File: config.mk
export PLATFORM = ihp-sg13g2
export DESIGN_NAME = decode_pipe_stage_flat
export DESIGN_NICKNAME = d
export VERILOG_FILES = /design/src/rtl/cpu_pkg.sv /design/src/rtl/decode_pipe_stage_if.sv /design/src/rtl/regfile_2r1w.sv /design/src/rtl/decode_pipe_stage.sv /design/src/flat_wrapper.sv
export SDC_FILE = /design/constraint.sdc
export NUM_CORES = 1
export LEC_CHECK = 0
export BUFFER_PORTS_ARGS = -buffer_cell sg13g2_buf_4
export CAP_MARGIN = 20
export CELL_PAD_IN_SITES_DETAIL_PLACEMENT = 1
export CELL_PAD_IN_SITES_GLOBAL_PLACEMENT = 2
export CORE_MARGIN = 18
export CORE_UTILIZATION = 40
export DETAILED_ROUTE_END_ITERATION = 8
export PLACE_DENSITY_LB_ADDON = 0.1
export RECOVER_POWER = 100
export SYNTH_ARGS = -nofsm -noshare
export SYNTH_HDL_FRONTEND = slang
export SYNTH_SLANG_ARGS = --single-unit
File: constraint.sdc
create_clock -name clk -period 4.7 [get_ports clk]
set_input_delay 0.705 -clock clk [delete_from_list [all_inputs] [get_ports clk]]
set_output_delay 0.705 -clock clk [all_outputs]
set_load 0.05 [all_outputs]
File: src/rtl/cpu_pkg.sv
// rtl/cpu_pkg.sv - shared CPU pipeline widths, opcodes and instruction field helpers
// Contents:
//   DATA_W/RA_W/OPC_W/PC_W : default datapath widths
//   LOAD_OPC/BR_OPC        : default load and branch-if-equal opcodes
//   inst_opc/inst_src1/inst_src2/inst_dest : slice fields out of [opc|src1|src2|dest]
package cpu_pkg;

    localparam int DATA_W = 16;
    localparam int RA_W   = 4;
    localparam int OPC_W  = 4;
    localparam int PC_W   = 12;

    localparam logic [3:0] LOAD_OPC = 4'hA;
    localparam logic [3:0] BR_OPC   = 4'hB;

    // Generic field extractor; callers cast the result to the field width.
    function automatic logic [31:0] inst_field(input logic [63:0] inst, input int lsb,
                                               input int width);
        logic [63:0] mask;
        mask = (64'd1 << width) - 64'd1;
        return 32'((inst >> lsb) & mask);
    endfunction

    function automatic logic [31:0] inst_opc(input logic [63:0] inst, input int ra_w,
                                             input int opc_w);
        return inst_field(inst, 3 * ra_w, opc_w);
    endfunction

    function automatic logic [31:0] inst_src1(input logic [63:0] inst, input int ra_w);
        return inst_field(inst, 2 * ra_w, ra_w);
    endfunction

    function automatic logic [31:0] inst_src2(input logic [63:0] inst, input int ra_w);
        return inst_field(inst, ra_w, ra_w);
    endfunction

    function automatic logic [31:0] inst_dest(input logic [63:0] inst, input int ra_w);
        return inst_field(inst, 0, ra_w);
    endfunction

endpackage

File: src/rtl/decode_pipe_stage_if.sv
// rtl/decode_pipe_stage_if.sv - fetch/writeback/forward/execute signal bundle of the decode stage
// Signals:
//   fetch side   : in_valid, in_ready, inst, pc, imm_sel
//   writeback    : wb_en, wb_addr, wb_data
//   forward      : fwd_valid, fwd_addr, fwd_data
//   execute side : ex_stall, out_valid, out_opc, out_dest, out_src1, out_src2, out_pc
//   redirect     : br_taken, br_target
// Modports: slave = decode stage, master = surrounding pipeline.
interface decode_pipe_stage_if #(
    parameter int DATA_W = 16,
    parameter int RA_W   = 4,
    parameter int OPC_W  = 4,
    parameter int PC_W   = 12
);
    localparam int INST_W = OPC_W + 3 * RA_W;

    logic              in_valid;
    logic              in_ready;
    logic [INST_W-1:0] inst;
    logic [PC_W-1:0]   pc;
    logic              imm_sel;
    logic              wb_en;
    logic [RA_W-1:0]   wb_addr;
    logic [DATA_W-1:0] wb_data;
    logic              fwd_valid;
    logic [RA_W-1:0]   fwd_addr;
    logic [DATA_W-1:0] fwd_data;
    logic              ex_stall;
    logic              out_valid;
    logic [OPC_W-1:0]  out_opc;
    logic [RA_W-1:0]   out_dest;
    logic [DATA_W-1:0] out_src1;
    logic [DATA_W-1:0] out_src2;
    logic [PC_W-1:0]   out_pc;
    logic              br_taken;
    logic [PC_W-1:0]   br_target;

    modport slave (
        input  in_valid, inst, pc, imm_sel,
        input  wb_en, wb_addr, wb_data,
        input  fwd_valid, fwd_addr, fwd_data,
        input  ex_stall,
        output in_ready,
        output out_valid, out_opc, out_dest, out_src1, out_src2, out_pc,
        output br_taken, br_target
    );

    modport master (
        output in_valid, inst, pc, imm_sel,
        output wb_en, wb_addr, wb_data,
        output fwd_valid, fwd_addr, fwd_data,
        output ex_stall,
        input  in_ready,
        input  out_valid, out_opc, out_dest, out_src1, out_src2, out_pc,
        input  br_taken, br_target
    );

endinterface

File: src/rtl/regfile_2r1w.sv
// rtl/regfile_2r1w.sv - 2-read/1-write register file, R0 hardwired to zero
// Ports:
//   clk, reset         : clock, synchronous active-high reset (clears every register)
//   we_i/waddr_i/wdata_i : synchronous write port; writes to R0 are dropped
//   raddr1_i/rdata1_o  : asynchronous read port 1
//   raddr2_i/rdata2_o  : asynchronous read port 2
module regfile_2r1w #(
    parameter int DATA_W = 16,
    parameter int RA_W   = 4
) (
    input  logic              clk,
    input  logic              reset,
    input  logic              we_i,
    input  logic [RA_W-1:0]   waddr_i,
    input  logic [DATA_W-1:0] wdata_i,
    input  logic [RA_W-1:0]   raddr1_i,
    output logic [DATA_W-1:0] rdata1_o,
    input  logic [RA_W-1:0]   raddr2_i,
    output logic [DATA_W-1:0] rdata2_o
);

    logic [DATA_W-1:0] mem_q [2**RA_W];

    always_ff @(posedge clk) begin
        if (reset) begin
            for (int i = 0; i < 2**RA_W; i++) begin
                mem_q[i] <= '0;
            end
        end else if (we_i && (waddr_i != '0)) begin
            mem_q[waddr_i] <= wdata_i;
        end
    end

    assign rdata1_o = (raddr1_i == '0) ? '0 : mem_q[raddr1_i];
    assign rdata2_o = (raddr2_i == '0) ? '0 : mem_q[raddr2_i];

endmodule

File: src/rtl/decode_pipe_stage.sv
// rtl/decode_pipe_stage.sv - in-order CPU decode stage with operand select, hazards and D/E register
// Ports:
//   clk, reset : clock, synchronous active-high reset
//   dp         : decode_pipe_stage_if.slave (fetch handshake, writeback, forward,
//                execute stall, D/E outputs, branch redirect)
// Build option: DECODE_BYPASS_EN defined -> writeback data bypasses into operand select;
//   undefined -> a writeback hitting a used source stalls decode one cycle instead.
module decode_pipe_stage #(
    parameter int               DATA_W   = cpu_pkg::DATA_W,
    parameter int               RA_W     = cpu_pkg::RA_W,
    parameter int               OPC_W    = cpu_pkg::OPC_W,
    parameter int               PC_W     = cpu_pkg::PC_W,
    parameter logic [OPC_W-1:0] LOAD_OPC = cpu_pkg::LOAD_OPC,
    parameter logic [OPC_W-1:0] BR_OPC   = cpu_pkg::BR_OPC
) (
    input  logic              clk,
    input  logic              reset,
    decode_pipe_stage_if.slave dp
);
    import cpu_pkg::*;

    logic [OPC_W-1:0]  f_opc;
    logic [RA_W-1:0]   f_src1;
    logic [RA_W-1:0]   f_src2;
    logic [RA_W-1:0]   f_dest;
    logic [DATA_W-1:0] rf_rd1;
    logic [DATA_W-1:0] rf_rd2;
    logic [DATA_W-1:0] op1;
    logic [DATA_W-1:0] op2_reg;
    logic [DATA_W-1:0] op2;
    logic [PC_W-1:0]   dest_sext;
    logic              load_use;
    logic              wb_stall;
    logic              hazard;
    logic              br_hit;

    logic              out_valid_q, out_valid_d;
    logic              br_taken_q,  br_taken_d;
    logic              squash_q,    squash_d;
    logic [OPC_W-1:0]  out_opc_q,   out_opc_d;
    logic [RA_W-1:0]   out_dest_q,  out_dest_d;
    logic [DATA_W-1:0] out_src1_q,  out_src1_d;
    logic [DATA_W-1:0] out_src2_q,  out_src2_d;
    logic [PC_W-1:0]   out_pc_q,    out_pc_d;
    logic [PC_W-1:0]   br_target_q, br_target_d;

    assign f_opc  = OPC_W'(inst_opc(64'(dp.inst), RA_W, OPC_W));
    assign f_src1 = RA_W'(inst_src1(64'(dp.inst), RA_W));
    assign f_src2 = RA_W'(inst_src2(64'(dp.inst), RA_W));
    assign f_dest = RA_W'(inst_dest(64'(dp.inst), RA_W));

    regfile_2r1w #(
        .DATA_W (DATA_W),
        .RA_W   (RA_W)
    ) u_regfile (
        .clk      (clk),
        .reset    (reset),
        .we_i     (dp.wb_en),
        .waddr_i  (dp.wb_addr),
        .wdata_i  (dp.wb_data),
        .raddr1_i (f_src1),
        .rdata1_o (rf_rd1),
        .raddr2_i (f_src2),
        .rdata2_o (rf_rd2)
    );

    // Operand select: R0, then execute forward, then (optionally) writeback, then array.
    always_comb begin
        op1 = rf_rd1;
        if (f_src1 == '0) begin
            op1 = '0;
        end else if (dp.fwd_valid && (dp.fwd_addr == f_src1)) begin
            op1 = dp.fwd_data;
`ifdef DECODE_BYPASS_EN
        end else if (dp.wb_en && (dp.wb_addr == f_src1)) begin
            op1 = dp.wb_data;
`endif
        end
    end

    always_comb begin
        op2_reg = rf_rd2;
        if (f_src2 == '0) begin
            op2_reg = '0;
        end else if (dp.fwd_valid && (dp.fwd_addr == f_src2)) begin
            op2_reg = dp.fwd_data;
`ifdef DECODE_BYPASS_EN
        end else if (dp.wb_en && (dp.wb_addr == f_src2)) begin
            op2_reg = dp.wb_data;
`endif
        end
    end

    assign op2 = dp.imm_sel ? DATA_W'(f_src2) : op2_reg;

    // A load sitting in D/E has no data yet; a consumer must wait one cycle for forwarding.
    assign load_use = out_valid_q && (out_opc_q == LOAD_OPC) && (out_dest_q != '0) &&
                      ((out_dest_q == f_src1) || (!dp.imm_sel && (out_dest_q == f_src2)));

`ifdef DECODE_BYPASS_EN
    assign wb_stall = 1'b0;
`else
    // Without the bypass the array only shows the written value after the edge.
    assign wb_stall = dp.in_valid && dp.wb_en && (dp.wb_addr != '0) &&
                      ((dp.wb_addr == f_src1) || (!dp.imm_sel && (dp.wb_addr == f_src2)));
`endif

    assign hazard      = load_use || wb_stall;
    assign dp.in_ready = !dp.ex_stall && !hazard;
    assign br_hit      = (f_opc == BR_OPC) && (op1 == op2);
    assign dest_sext   = {{(PC_W - RA_W){f_dest[RA_W-1]}}, f_dest};

    always_comb begin
        out_valid_d = out_valid_q;
        br_taken_d  = br_taken_q;
        squash_d    = squash_q;
        out_opc_d   = out_opc_q;
        out_dest_d  = out_dest_q;
        out_src1_d  = out_src1_q;
        out_src2_d  = out_src2_q;
        out_pc_d    = out_pc_q;
        br_target_d = br_target_q;
        // ex_stall leaves every default (hold) in place.
        if (!dp.ex_stall) begin
            if (hazard || !dp.in_valid) begin
                out_valid_d = 1'b0;
                br_taken_d  = 1'b0;
            end else begin
                // Accepted; a pending squash kills this one, which also clears the squash.
                out_valid_d = !squash_q;
                out_opc_d   = f_opc;
                out_dest_d  = f_dest;
                out_src1_d  = op1;
                out_src2_d  = op2;
                out_pc_d    = dp.pc;
                br_taken_d  = !squash_q && br_hit;
                squash_d    = !squash_q && br_hit;
                if (!squash_q && br_hit) begin
                    br_target_d = dp.pc + dest_sext;
                end
            end
        end
    end

    always_ff @(posedge clk) begin
        if (reset) begin
            out_valid_q <= 1'b0;
            br_taken_q  <= 1'b0;
            squash_q    <= 1'b0;
            out_opc_q   <= '0;
            out_dest_q  <= '0;
            out_src1_q  <= '0;
            out_src2_q  <= '0;
            out_pc_q    <= '0;
            br_target_q <= '0;
        end else begin
            out_valid_q <= out_valid_d;
            br_taken_q  <= br_taken_d;
            squash_q    <= squash_d;
            out_opc_q   <= out_opc_d;
            out_dest_q  <= out_dest_d;
            out_src1_q  <= out_src1_d;
            out_src2_q  <= out_src2_d;
            out_pc_q    <= out_pc_d;
            br_target_q <= br_target_d;
        end
    end

    assign dp.out_valid = out_valid_q;
    assign dp.out_opc   = out_opc_q;
    assign dp.out_dest  = out_dest_q;
    assign dp.out_src1  = out_src1_q;
    assign dp.out_src2  = out_src2_q;
    assign dp.out_pc    = out_pc_q;
    assign dp.br_taken  = br_taken_q;
    assign dp.br_target = br_target_q;

endmodule

File: src/flat_wrapper.sv
// flat-port wrapper written by rule: the top's interface ports become plain ports
module decode_pipe_stage_flat import cpu_pkg::*;
#(
    parameter int               DATA_W   = cpu_pkg::DATA_W,
    parameter int               RA_W     = cpu_pkg::RA_W,
    parameter int               OPC_W    = cpu_pkg::OPC_W,
    parameter int               PC_W     = cpu_pkg::PC_W,
    parameter logic [OPC_W-1:0] LOAD_OPC = cpu_pkg::LOAD_OPC,
    parameter logic [OPC_W-1:0] BR_OPC   = cpu_pkg::BR_OPC
)
  (clk, reset, dp_in_valid, dp_inst, dp_pc, dp_imm_sel, dp_wb_en, dp_wb_addr, dp_wb_data, dp_fwd_valid, dp_fwd_addr, dp_fwd_data, dp_ex_stall, dp_in_ready, dp_out_valid, dp_out_opc, dp_out_dest, dp_out_src1, dp_out_src2, dp_out_pc, dp_br_taken, dp_br_target);
  decode_pipe_stage_if #(.DATA_W(DATA_W), .RA_W(RA_W), .OPC_W(OPC_W), .PC_W(PC_W)) dp_i ();
  input  logic clk;
  input  logic reset;
  input wire logic [$bits(dp_i.in_valid)-1:0] dp_in_valid;
  input wire logic [$bits(dp_i.inst)-1:0] dp_inst;
  input wire logic [$bits(dp_i.pc)-1:0] dp_pc;
  input wire logic [$bits(dp_i.imm_sel)-1:0] dp_imm_sel;
  input wire logic [$bits(dp_i.wb_en)-1:0] dp_wb_en;
  input wire logic [$bits(dp_i.wb_addr)-1:0] dp_wb_addr;
  input wire logic [$bits(dp_i.wb_data)-1:0] dp_wb_data;
  input wire logic [$bits(dp_i.fwd_valid)-1:0] dp_fwd_valid;
  input wire logic [$bits(dp_i.fwd_addr)-1:0] dp_fwd_addr;
  input wire logic [$bits(dp_i.fwd_data)-1:0] dp_fwd_data;
  input wire logic [$bits(dp_i.ex_stall)-1:0] dp_ex_stall;
  output wire logic [$bits(dp_i.in_ready)-1:0] dp_in_ready;
  output wire logic [$bits(dp_i.out_valid)-1:0] dp_out_valid;
  output wire logic [$bits(dp_i.out_opc)-1:0] dp_out_opc;
  output wire logic [$bits(dp_i.out_dest)-1:0] dp_out_dest;
  output wire logic [$bits(dp_i.out_src1)-1:0] dp_out_src1;
  output wire logic [$bits(dp_i.out_src2)-1:0] dp_out_src2;
  output wire logic [$bits(dp_i.out_pc)-1:0] dp_out_pc;
  output wire logic [$bits(dp_i.br_taken)-1:0] dp_br_taken;
  output wire logic [$bits(dp_i.br_target)-1:0] dp_br_target;
  assign dp_i.in_valid = dp_in_valid;
  assign dp_i.inst = dp_inst;
  assign dp_i.pc = dp_pc;
  assign dp_i.imm_sel = dp_imm_sel;
  assign dp_i.wb_en = dp_wb_en;
  assign dp_i.wb_addr = dp_wb_addr;
  assign dp_i.wb_data = dp_wb_data;
  assign dp_i.fwd_valid = dp_fwd_valid;
  assign dp_i.fwd_addr = dp_fwd_addr;
  assign dp_i.fwd_data = dp_fwd_data;
  assign dp_i.ex_stall = dp_ex_stall;
  assign dp_in_ready = dp_i.in_ready;
  assign dp_out_valid = dp_i.out_valid;
  assign dp_out_opc = dp_i.out_opc;
  assign dp_out_dest = dp_i.out_dest;
  assign dp_out_src1 = dp_i.out_src1;
  assign dp_out_src2 = dp_i.out_src2;
  assign dp_out_pc = dp_i.out_pc;
  assign dp_br_taken = dp_i.br_taken;
  assign dp_br_target = dp_i.br_target;
  decode_pipe_stage #(.DATA_W(DATA_W), .RA_W(RA_W), .OPC_W(OPC_W), .PC_W(PC_W), .LOAD_OPC(LOAD_OPC), .BR_OPC(BR_OPC)) u_core (.clk(clk), .reset(reset), .dp(dp_i));
endmodule
## After elaboration in Yosys (flattened, before gate mapping)

Memory sizes are Yosys's and may differ from the RTL's.
Cells that the tools add are included.

- Word-level logic and storage cells: 67
- Bits of input ports: 75
- Register bits after elaboration: 67
- Memories: 1
- Memory bits (writable): 256
- Output and inout bits: 67

- Eq/ne operators: 9
- Bitwise gates (word level): 2
- Add/subtract/negate cells: 1
- Muxes and demuxes: 15
- Reduce and logical (&&, ||, !) cells: 30

Memory list:

| memory | depth | width | read ports | clocked after Yosys merged registers in | write ports | line | source |
|---|---|---|---|---|---|---|---|
| u_core.u_regfile.mem_q | 16 | 16 | 2 | 0 | 16 | regfile_2r1w.sv:22 | `logic [DATA_W-1:0] mem_q [2**RA_W];` |

Operators with widths:

| operator | number |
|---|---|
| $mux W16 | 6 |
| $eq A4 B4 Y1 | 6 |
| $eq A16 B16 Y1 | 1 |
| $reduce_or A16 Y1 | 1 |
| $logic_and A1 B1 Y1 | 14 |
| $add A12 B12 Y12 | 1 |
| $eq A4 B4 Y1 const B | 2 |
| $logic_not A4 Y1 | 2 |
| $mux W1 | 8 |
| $reduce_bool A4 Y1 | 2 |
| $logic_not A1 Y1 | 5 |
| $logic_or A1 B1 Y1 | 4 |
| $mux W4 | 1 |
| $reduce_and A3 Y1 | 1 |
| $not A1 Y1 | 2 |
| $reduce_and A2 Y1 | 1 |

## Depth between registers and ports, before layout

Gate-level depths: netlist (run 1).

- Depth after elaboration: 9
- Mapped depth: 15

## By module

A second synthesis (run 1) with hierarchy kept.

- Cells, all modules: 2,147
- Area, all modules: 36,131.1 um^2

By module, submodules not included:

| module | cells each | area each (um^2) | seq. area each (um^2) | instances |
|---|---|---|---|---|
| regfile_2r1w | 1,508 | 26,823.4 | 11,757.3 | 1 |
| decode_pipe_stage | 639 | 9,307.7 | 3,282.2 | 1 |

## Worst setup path before layout (run 1)

OpenSTA, ideal clock, no wires.

- Path kind: input-to-reg
- From: in dp_inst[4]
- To: reg u_core.br_target_q[9], in the netlist u_core.dp.br_target[9]
- Path slack: 1.993 ns
- Buffers on the path: 4
- Data arrival time: 2.578 ns
- Stages on the path: 14
- Cells stage by stage: buf_8 xnor2_1 nand3_1 o21ai_1 a221oi_1 nand2_1 buf_4 nor4_2 nand4_1 nor4_2 buf_8 buf_16 nand2b_1 a21oi_2

- Longest elaborated chain between the ends: 9
- Elaborated cells between the ends (all ways): 22
- Classes of those cells: eq/ne: 4; mux: 3; bitwise: 1; reduce/logical: 13; memory: 1

Ends and longest elaborated chain:

| element | line | source |
|---|---|---|
| start, declared | flat_wrapper.sv:16 | `input wire logic [$bits(dp_i.inst)-1:0] dp_inst;` |
| branches (longest 8 deep; another with $mem_v2 Z16 W16) | n/a |  |
| $reduce_and A3 Y1 (no line) * | n/a |  |
| end signal, assigned | decode_pipe_stage.sv:165 | `br_target_q <= br_target_d;` |
| end, declared | decode_pipe_stage.sv:45 | `logic [PC_W-1:0] br_target_q, br_target_d;` |

Every way passes the cells marked *.
A chain may end at the register's enable or synchronous reset.

## Final worst setup path (run 1)

- From: in dp_inst[10]
- To: reg u_core.br_target_q[11], in the netlist u_core.dp.br_target[11]

- Longest elaborated chain between the ends: 8
- Elaborated cells between the ends (all ways): 19
- Classes of those cells: eq/ne: 4; mux: 2; bitwise: 1; reduce/logical: 11; memory: 1

Ends and longest elaborated chain:

| element |
|---|
| branches (longest 7 deep; another with $mem_v2 Z16 W16) |
| $reduce_and A3 Y1 (no line) * |

Marks and branches as above.

==> flow_summary_export.csv, run 1 <==
group,metric,value,unit
setup_path,r2r_end,"u_core.dp.br_target[11]",
global_route,grt_pass1_wl,132000,µm
global_route,grt_pass1_vias,16560,
die,die_h,330.6,µm
setup_path,path_max_fanout,8,
sta,tns,0,ps
setup_path,timing.rr.start,"u_core.u_regfile.mem_q[11][1]",
place,dp_cells,2480,
routing,drtIter0Drc,737,
setup_path,crit_arrival,3950,ps
routing,drt_pass1_iterations,4,
clocking,cts_tree,"done",
sta,rsz0062_at_grt,"no",
job,drv_cap,0,
setup_path,critPathBufInv,5,
clocking,cts_resized,0,
setup_path,crit_cells,15,
setup_path,endpoint_kind,"flip-flop",
setup_path,ff2ff_path_depth,11,
sta,slew-limit-headroom,0.6577,
setup_path,required,4860,ps
global_route,grt-ovfl-total,0,
sta,setup_viol_count_final,0,
sta,slew_viol_final,0,
clocking,clock_latency,290,ps
sta,fmax,264.0,MHz
synthesis,synth-seq-area-share,0.4331,
die,num_rows,77,
routing,vias,15510,
routing,drc,0,
setup_path,start_kind,"primary input",
setup_path,crit_start,"dp_inst[10]",
routing,wl_per_cell,35.90,µm
setup_path,cpPeakStageDelay,470,ps
global_route,grt_util_all_layers,0.1073,
sta,hold_viol_final,0,
die,fp.dieArea,109300,µm²
place,place_congestion,0.4467,
sta,fin_crit,3788,ps
synthesis,synth_cell_type_count,38,
layout,mostFrequentLayoutCells,"348 x nand2_1, 307 x dfrbpq_1, 307 x tiehi",
die,nWellTaps,0,
place,io_buffers,141,
setup_path,crit_chain,"buf_1, buf_1, buf_1, buf_1, nor2b_1, a221oi_1, o21ai_1, nand3_1, a21oi_1, xnor2_1, nand4_1, nor4_2, buf_1, nand2b_1, a21oi_1",
hold_path,hold_class,"flip-flop to flip-flop",
pwr,ir_drop,5.089,mV
clocking,cts_buffers,48,
synthesis,syn_inst,2031,
synthesis,postSynthAreaPerCell,17.10,µm²
setup_path,crit_top_cell,"buf_1",
layout,area_growth,13.70,%
clocking,clockRootBuffer,"buf_16",
layout,final_cells,2530,
clocking,post-cts-setup-buffers,0,
sta,tightest_slew,858.3,ps
setup_path,critical-path-top-delay-family,"simple AND/OR/NAND/NOR gates",
synthesis,synth-seq-cells,307,
global_route,grt_max_degree,9,
routing,drt_wl_total,90820,µm
setup_path,slowest_stage,"nor4_2",
global_route,antenna_found_initial,1,
setup_path,crit_end,"u_core.dp.br_target[11]",
outcome,status,"completed",
routing,drt-metal2-wl,47560,µm
synthesis,syn-cell-area,34730,µm²
pwr,power.leakage,2853,nW
die,start_util,0.4055,
routing,metal4WireLength,2000,µm
layout,layout_commonest_cell,"nand2_1",
sta,fanout_violations,0,
clocking,clock_path_buffers,3,
clocking,clock-sinks,307,
synthesis,yosys_warnings,1,
layout,drive_gt1_frac,0.05968,
layout,fin_nets,2605,
clocking,path_clk_slew,30,ps
routing,via_per_inst,6.130,
routing,route.metal3.wl,41200,µm
pwr,power.density,165.9,nW/µm²
sta,fin_skew,9.603,ps
setup_path,r2r_slack,2270,ps
die,io_pins,142,
layout,antenna_cells,0,
place,dp_hpwl,73000,µm
clocking,hold_buffers,0,
setup_path,criticalPathCategory,"primary input to flip-flop",
sta,fin_crit_sh,0.8060,
routing,ant_nets,0,
die,chipWidth,330.6,µm
clocking,htreeDepth,3,
die,design.core.area,85640,µm²
==> cell usage after synthesis, drive strengths merged <==
| library cell | number | area, µm² |
|---|---|---|
| nand2b | 284 | 2576 |
| nand2 | 358 | 2635 |
| nor3 | 13 | 139.7 |
| nor2b | 26 | 250.4 |
| a22oi | 30 | 325.5 |
| buf | 238 | 2999 |
| nand3b | 4 | 50.80 |
| nand3 | 29 | 263.1 |
| and2 | 10 | 90.72 |
| mux4 | 88 | 3353 |
| dfrbpq | 307 | 15040 |
| o21ai | 278 | 2522 |
| or2 | 7 | 63.50 |
| xor2 | 14 | 203.2 |
| inv | 14 | 76.20 |
| a21oi | 93 | 898.1 |
| a221oi | 30 | 435.5 |
| mux2 | 72 | 1306 |
| nand4 | 14 | 152.4 |
| or4 | 1 | 14.52 |
| a21o | 8 | 101.6 |
| tiehi | 1 | 7.258 |
| and3 | 3 | 38.10 |
| xnor2 | 39 | 566.1 |
| nor2 | 54 | 391.9 |
| or3 | 8 | 101.6 |
| and4 | 1 | 14.52 |
| nor4 | 7 | 108.9 |
==> final cells by class <==
| class | count | area [µm²] |
|---|---|---|
| timing repair buffer | 381 | 3295 |
| multi-input combinational | 1471 | 16580 |
| tie | 307 | 2228 |
| inverter | 14 | 76.20 |
| clock buffer | 50 | 2268 |
| fill | 5855 | 46160 |
| sequential | 307 | 15040 |
==> cell families after synthesis <==
family | Yosys count | share of synthesized area
and+or+nand+nor | 819 | 0.1984
muxes | 160 | 0.1342
buffers and inverters | 252 | 0.08857
other | 1 | 0.0002090
AOI/OAI and AO/OA | 439 | 0.1233
xor gates and xnor gates | 53 | 0.02215
DFF | 307 | 0.4331
==> metrics by stage <==
step / worst slack, ps / power [mW] / instance area (µm²) / util / hold slack [ps]
detailed placement: 871.5 / 4.192 / 37750 / 0.4408 / 294.3
global placement: 888.5 / 4.187 / 37750 / 0.4408 / 292.4
CTS: 1219 / 6.579 / 40020 / 0.4673 / 301.0
global route: 682.1 / 6.717 / 39480 / 0.4610 / 310.6
finish: 911.6 / 6.552 / 39480 / 0.4610 / 294.0
floorplan: 1993 / 4.061 / 36950 / - / 283.6
==> flip-flops by register name, indices dropped and copies added, names as in the netlist <==
register and flops:
u_core.squash_q 1, u_core.dp.out_src1 16, u_core.dp.out_src2 16, u_core.dp.br_target 12, u_core.dp.out_opc 4, u_core.u_regfile.mem_q 240
u_core.dp.br_taken 1, u_core.dp.out_valid 1, u_core.dp.out_pc 12, u_core.dp.out_dest 4
==> report_power, final <==
group          switching [mW]  internal [mW]  total [mW]
registers              0.0217           3.59        3.61
logic                   0.296          0.243       0.540
clock network           0.847           1.55        2.40
total                    1.17           5.38        6.55
==> metal layers <==
layer,vias to the layer above,global-route usage,part of all wire
Metal1,7968,-,-
Metal2,7277,0.2599,0.52
Metal3,256,0.1762,0.45
Metal4,7,0.001086,0.022
Metal5,-,0,0.00068
==> worst min path at each step <==
stage	start	endpoint	slack (ps)	cells past startpoint
after floorplan	u_core.squash_q	u_core.squash_q	280	2
final	u_core.dp.out_src2[7]	u_core.dp.out_src2[7]	290	2
after global routing	u_core.dp.out_src1[8]	u_core.dp.out_src1[8]	310	2
after CTS	u_core.dp.out_src2[7]	u_core.dp.out_src2[7]	300	2
after global placement	u_core.dp.out_src1[10]	u_core.dp.out_src1[10]	290	2
after detailed placement	u_core.dp.out_src2[7]	u_core.dp.out_src2[7]	290	2
==> worst min-delay path, stage by stage (launching register included) <==
cell and delay, ps:
dfrbpq_1 170, nand2_1 30, a21oi_1 50
(Power assumes the default switching activity.)
==> run 2: changes to the inputs <==
--- a/config.mk
+++ b/config.mk
@@ -5,12 +5,13 @@
 export SDC_FILE = /design/constraint.sdc
 export NUM_CORES = 1
 export LEC_CHECK = 0
+export ABC_AREA = 1
 export BUFFER_PORTS_ARGS = -buffer_cell sg13g2_buf_4
 export CAP_MARGIN = 20
 export CELL_PAD_IN_SITES_DETAIL_PLACEMENT = 1
 export CELL_PAD_IN_SITES_GLOBAL_PLACEMENT = 2
 export CORE_MARGIN = 18
-export CORE_UTILIZATION = 40
+export CORE_UTILIZATION = 39
 export DETAILED_ROUTE_END_ITERATION = 8
 export PLACE_DENSITY_LB_ADDON = 0.1
 export RECOVER_POWER = 100
==> constraint.sdc (replaced) <==
create_clock -name clk -period 3.5 [get_ports clk]
set_input_delay 0.525 -clock clk [delete_from_list [all_inputs] [get_ports clk]]
set_output_delay 0.525 -clock clk [all_outputs]
set_load 0.05 [all_outputs]
==> run 2 against run 1 <==
  * Register-to-register slack worse by 840 ps
  * Synthesized cell count grew 37%
  * Sequential power grew 35%
  * Die area rose by 6.4%
  * Critical path depth rose by 4
  * Critical endpoint is now u_core.dp.br_target[4]
  * Largest power group unchanged
==> flow_summary_export.csv, run 2 <==
group,metric,value,unit
layout,multiInputGateArea,16150,µm²
outcome,status,"completed",
setup_path,path_max_fanout,8,
setup_path,required,3640,ps
sta,tns,0,ps
setup_path,crit_chain,"buf_1, buf_1, buf_1, buf_1, xor2_1, nor2_1, nand4_1, nand2_1, nand2_1, nand4_1, nor2_1, nand2_1, nor2_1, nand3_1, buf_4, inv_8, buf_1, nor2_1, nor3_1",
pwr,power.density,219.7,nW/µm²
synthesis,synth_cell_type_count,34,
routing,drc,0,
pwr,sw_frac_of_total,0.2022,
setup_path,endpoint_kind,"flip-flop",
global_route,grt_pass1_wl,159000,µm
routing,vias,19040,
synthesis,syn_inst,2774,
pwr,ir_drop,11.86,mV
clocking,clock_latency,290,ps
hold_path,hold_class,"flip-flop to flip-flop",
setup_path,crit_top_cell,"buf_1",
die,die_h,341.1,µm
layout,largest_register_ffs,240,
global_route,gr-usage-metal2,0.2935,
layout,layout_commonest_cell,"nand2_1",
pwr,seqPwrFrac,0.542,
job,drv_cap,0,
place,dp_cells,3233,
layout,area_growth,12.83,%
clocking,clock_path_buffers,3,
hold_path,min_path_cells,2,
setup_path,start_kind,"primary input",
layout,fill_cells,6907,
global_route,grt_util_all_layers,0.1210,
synthesis,synth_simple_gate_area_frac,0.2720,
routing,ant_nets,0,
sta,fin_skew,10.64,ps
global_route,grt_util_metal4,0.005920,
sta,rsz0062_at_grt,"no",
die,num_rows,80,
synthesis,yosys_warnings,1,
clocking,cts_resized,0,
global_route,grt-ovfl-total,0,
clocking,clock-sinks,307,
clocking,htreeDepth,3,
sta,hold_viol_final,0,
place,io_buffers,141,
setup_path,slowest_stage,"nand4_1",
global_route,top_usage_layer,"Metal2",
routing,via_per_inst,5.799,
clocking,path_clk_slew,20,ps
die,io_pins,142,
clocking,hold_buffers,0,
synthesis,syn-cell-area,36290,µm²
setup_path,crit_arrival,3150,ps
global_route,use_metal3,0.1947,
sta,fanout_violations,0,
global_route,grt_max_degree,9,
layout,antenna_cells,0,
routing,drt_wl_total,109100,µm
sta,fin_crit,3007,ps
synthesis,ys_top_cells_by_area,"dfrbpq_1 41%, nand2_1 18%, o21ai_1 9.7%",
pwr,p_int,7.173,mW
die,chipWidth,341.1,µm
clocking,post-cts-setup-buffers,0,
layout,fin_nets,3358,
sta,fin_crit_sh,0.8591,
synthesis,synth-main-ff-cell,"dfrbpq_1",
synthesis,synth.area.mux_share,0,
sta,setup_viol_count_final,0,
setup_path,r2r_slack,1430,ps
layout,register_area,15040,µm²
layout,fin_area,40950,µm²
die,start_util,0.3937,
setup_path,crit_cells,19,
place,postPlaceCellArea,39250,µm²
synthesis,synth-seq-area-share,0.4144,
setup_path,ff2ff_path_depth,20,
pwr,p_clk_frac,0.358,
synthesis,synthMostInstantiatedCell,"nand2_1",
pwr,switchingPower,1.819,mW
die,design.core.area,92170,µm²
synthesis,synth_comb_area_leader,"simple AND/OR/NAND/NOR gates",
die,fp.dieArea,116300,µm²
clocking,cts_buffers,48,
layout,mostFrequentLayoutCells,"884 x nand2_1, 390 x o21ai_1, 307 x inv_1, 307 x dfrbpq_1, 307 x tiehi",
setup_path,critPathBufInv,7,
place,dp_hpwl,88600,µm
synthesis,synthDominantCellAreaShare,0.4144,
layout,regMostFlops,"u_core.u_regfile.mem_q",
routing,drt_pass1_iterations,5,
die,nWellTaps,0,
synthesis,synth_common_cells,"884 x nand2_1, 390 x o21ai_1, 307 x dfrbpq_1",
place,place_congestion,0.5307,
sta,slew-limit-headroom,0.7588,
synthesis,synth_area_leader_cell,"dfrbpq_1",
pwr,p_comb_frac,0.100,
clocking,clockRootBuffer,"buf_16",
sta,layout_setup_ws,493.0,ps
sta,slew_viol_final,0,
global_route,grt_pass1_vias,19920,
setup_path,criticalPathCategory,"primary input to flip-flop",
sta,worst_hold_slack,284.0,ps
pwr,power.leakage,3054,nW
synthesis,synth-compound-area-share,0.1567,
routing,drtIter0Drc,1118,
sta,tightest_slew,604.8,ps
synthesis,postSynthAreaPerCell,13.08,µm²
layout,drive_gt1_frac,0.07280,
global_route,antenna_found_initial,0,
sta,fmax,332.6,MHz
synthesis,synth-seq-cells,307,
synthesis,synth_xor_area_frac,0.01800,
setup_path,critical-path-top-delay-family,"buffers and inverters",
place,pre_cts_ws,472.1,ps
routing,wl_per_cell,33.24,µm
layout,final_cells,3283,
setup_path,cpPeakStageDelay,310,ps
clocking,cts_tree,"done",
-- run 2: final cells by class --
| class | instances | area share |
|---|---|---|
| sequential | 307 | 0.3673 |
| multi-input combinational | 1910 | 0.3944 |
| tie | 307 | 0.05441 |
| timing repair buffer | 384 | 0.08179 |
| clock buffer | 50 | 0.05539 |
| inverter | 325 | 0.04675 |
-- run 2: worst reg2reg max path, delay by kind of cell, from the launching register on --
kind	cells	stage delay [ps]
simple gates	16	1380
buf+inv	4	380
flops	1	170
-- run 2: path summary, 6_finish.rpt --
check,from,to
max,dp_inst[4],u_core.dp.br_target[4]
min,u_core.dp.out_pc[8],u_core.dp.out_pc[8]
max reg2reg,u_core.u_regfile.mem_q[10][12],u_core.dp.br_target[4]
min reg2reg,u_core.dp.out_pc[8],u_core.dp.out_pc[8]
-- run 2: power groups by stage --
stage / logic, mW / registers [mW] / clock network [mW]
floorplan: 0.576 / 4.96 / 0
global placement: 0.907 / 4.92 / 0
detailed placement: 0.919 / 4.92 / 0
CTS: 0.922 / 4.88 / 3.24
global route: 0.992 / 4.88 / 3.37
finish: 0.900 / 4.87 / 3.22
-- run 2: cell families after synthesis --
logic type	after synthesis
and+or+nand+nor	1254
xor gates and xnor gates	45
buffers and inverters	556
DFF	307
other	1
AOI/OAI and AO/OA	611
-- run 2: per-layer routing --
| metal | vias to the layer above | wire (µm) |
|---|---|---|
| Metal1 | 9688 | - |
| Metal2 | 8925 | 56070 |
| Metal3 | 424 | 48700 |
| Metal4 | 0 | 4342 |
| Metal5 | - | 0 |
-- run 2: per-stage QoR --
step	util	total power [mW]
after floorplan	-	5.540
after detailed placement	0.4258	5.834
after CTS	0.4505	9.044
after global routing	0.4443	9.239
after global placement	0.4258	5.822
final	0.4443	8.996
==> run 3: changes to the inputs <==
--- a/config.mk
+++ b/config.mk
@@ -6,13 +6,14 @@
 export NUM_CORES = 1
 export LEC_CHECK = 0
 export ABC_AREA = 1
-export BUFFER_PORTS_ARGS = -buffer_cell sg13g2_buf_4
 export CAP_MARGIN = 20
 export CELL_PAD_IN_SITES_DETAIL_PLACEMENT = 1
 export CELL_PAD_IN_SITES_GLOBAL_PLACEMENT = 2
 export CORE_MARGIN = 18
-export CORE_UTILIZATION = 39
+export CORE_UTILIZATION = 40
 export DETAILED_ROUTE_END_ITERATION = 8
+export DONT_BUFFER_PORTS = 1
+export GPL_TIMING_DRIVEN = 0
 export PLACE_DENSITY_LB_ADDON = 0.1
 export RECOVER_POWER = 100
 export SYNTH_ARGS = -nofsm -noshare
==> run 3 against run 2 <==
  * Design area increased by 2.1%
  * Maximum frequency decreased by 13%
  * Die area decreased by 2.2%
  * Cell count increased by 0.27%
  * First-iteration DRC count increased by 22%
  * Routed wire length increased by 26%
  * Highest routed layer is now Metal5
  * Worst hold slack improved by 27 ps
  * Sequential share of layout area decreased by 0.77 points
  * Sequential power increased by 1%
  * Core utilization increased by 2.1 points
  * Sequential cell count unchanged
==> flow_summary_export.csv, run 3 (synthesized netlist as in run 2, its figures left out) <==
group,metric,value,unit
global_route,grt_pass1_vias,20370,
setup_path,crit_start,"dp_inst[4]",
setup_path,crit_arrival,3610,ps
clocking,clockRootBuffer,"buf_16",
routing,via_per_inst,6.240,
die,design.core.area,89870,µm²
sta,fanout_violations,0,
routing,vias,20540,
sta,tns,0,ps
setup_path,criticalPathCategory,"primary input to flip-flop",
die,nWellTaps,0,
layout,area_growth,15.24,%
setup_path,required,3660,ps
routing,wl_per_cell,41.80,µm
die,chipWidth,337.2,µm
setup_path,timing.rr.start,"u_core.dp.out_dest[1]",
global_route,grt_pass1_wl,187200,µm
setup_path,r2r_end,"u_core.dp.out_dest[0]",
layout,multiInputGateArea,16200,µm²
die,fp.dieArea,113700,µm²
place,pre_cts_ws,-625.3,ps
clocking,htreeDepth,3,
sta,layout_setup_ws,50.01,ps
outcome,status,"completed",
layout,largest_register_ffs,240,
pwr,power.density,219.3,nW/µm²
place,dp_cells,3242,
setup_path,crit_end,"u_core.dp.br_target[10]",
clocking,clock-sinks,307,
layout,register_area,15040,µm²
job,drv_cap,0,
setup_path,start_kind,"primary input",
place,dp_hpwl,113100,µm
setup_path,path_max_fanout,8,
sta,slew_viol_final,0,
clocking,clock_path_buffers,3,
pwr,ir_drop,9.329,mV
pwr,power.leakage,2884,nW
place,io_buffers,0,
global_route,grt-ovfl-total,0,
setup_path,endpoint_kind,"flip-flop",
layout,drive_gt1_frac,0.08627,
routing,ant_nets,0,
routing,drt_pass1_iterations,5,
routing,metal4WireLength,9371,µm
routing,drc,0,
sta,rsz0062_at_grt,"no",
layout,antenna_cells,0,
die,die_h,337.2,µm
clocking,hold_buffers,0,
die,io_pins,142,
die,start_util,0.4038,
sta,fin_skew,11.25,ps
routing,drt_wl_total,137600,µm
setup_path,r2r_slack,1240,ps
clocking,cts_buffers,48,
routing,drtIter0Drc,1364,
sta,fin_crit_sh,0.9857,
clocking,cts_tree,"done",
layout,mostFrequentLayoutCells,"882 x nand2_1, 390 x o21ai_1, 307 x inv_1, 307 x dfrbpq_1, 307 x tiehi",
clocking,path_clk_slew,20,ps
setup_path,ff2ff_path_depth,14,
sta,tightest_slew,527.8,ps
sta,fmax,289.9,MHz
layout,post-route-util,0.4654,
die,num_rows,79,
routing,drt-metal2-wl,62990,µm
place,place_congestion,0.5471,
sta,slew-limit-headroom,0.7895,
sta,fin_crit,3450,ps
layout,layout_commonest_cell,"nand2_1",
layout,final_cells,3292,
global_route,antenna_found_initial,0,
layout,fill_cells,6631,
layout,regMostFlops,"u_core.u_regfile.mem_q",
routing,route.metal3.wl,64700,µm
global_route,grt_max_degree,9,
clocking,clock_latency,290,ps
sta,hold_viol_final,0,
layout,fin_nets,3367,
sta,setup_viol_count_final,0,
global_route,grt_util_all_layers,0.1552,
sta,worst_hold_slack,311.5,ps
hold_path,hold_class,"flip-flop to flip-flop",
## run 3: cell count changes in the layout (fill, tap and decap cells not counted), moves of 3 or more
| cell | change |
|---|---|
| nor3_1 | -4 |
| nor2b_2 | +3 |
| buf_16 | +10 |
| nor2b_1 | -3 |
| buf_8 | +38 |
| buf_1 | -26 |
| buf_4 | -42 |
| buf_2 | +28 |
| nor3_2 | +4 |
## run 3: cell type report
class                      count  share of cell area
tie                          307             0.05327
inverter                     325             0.04577
buffer                       231             0.07093
multi-input combinational   1910              0.3874
clock buffer                  50             0.05423
timing repair buffer         162             0.02876
sequential                   307              0.3596
## run 3: per-stage QoR
stage | instance area [µm²] | power, mW
finish | 41820 | 9.172
global route | 41820 | 9.360
CTS | 41960 | 9.144
detailed placement | 39690 | 5.941
global placement | 38510 | 5.853
floorplan | 38510 | 5.540
## run 3: worst max-delay path: stages
cell      delay (ps)
buf_16            50
buf_1            300
buf_8            170
buf_1            230
buf_4            210
buf_1            320
a21oi_1          140
o21ai_1           80
a21oi_1          180
nor2_1           240
nand2_1          120
nand2b_2          90
nor2_1            80
nor2_2            60
nand2_1           70
nor3_2            80
nand3_1          100
buf_4            130
buf_16            90
buf_1            190
nor3_2           100
nor2_1            50
## run 3: power breakdown
part,internal [mW],switching [mW]
clock,2.08,1.16
sequential,4.85,0.0952
combinational,0.289,0.696
## run 3: routing by layer
metal / global-route usage / up-vias / part of all wire
Metal1: - / 9723 / -
Metal2: 0.3516 / 9941 / 0.46
Metal3: 0.2633 / 843 / 0.47
Metal4: 0.01384 / 35 / 0.068
Metal5: 0.0008161 / - / 0.0040
## run 3: worst min-delay path by stage
stage / startpoint / endpoint / slack [ps] / cells past startpoint
detailed placement: u_core.u_regfile.mem_q[9][0] / u_core.u_regfile.mem_q[9][0] / 300 / 2
finish: u_core.u_regfile.mem_q[12][5] / u_core.u_regfile.mem_q[12][5] / 310 / 2
global placement: u_core.squash_q / u_core.squash_q / 300 / 2
CTS: u_core.squash_q / u_core.squash_q / 310 / 2
floorplan: u_core.squash_q / u_core.squash_q / 280 / 2
global route: dp_ex_stall / u_core.dp.br_taken / 310 / 2
## run 3: timing repair
action	CTS	global route
setup buffers	0	0
endpoints found under the setup margin	38	20
cloned	0	0
resized for setup	3	14
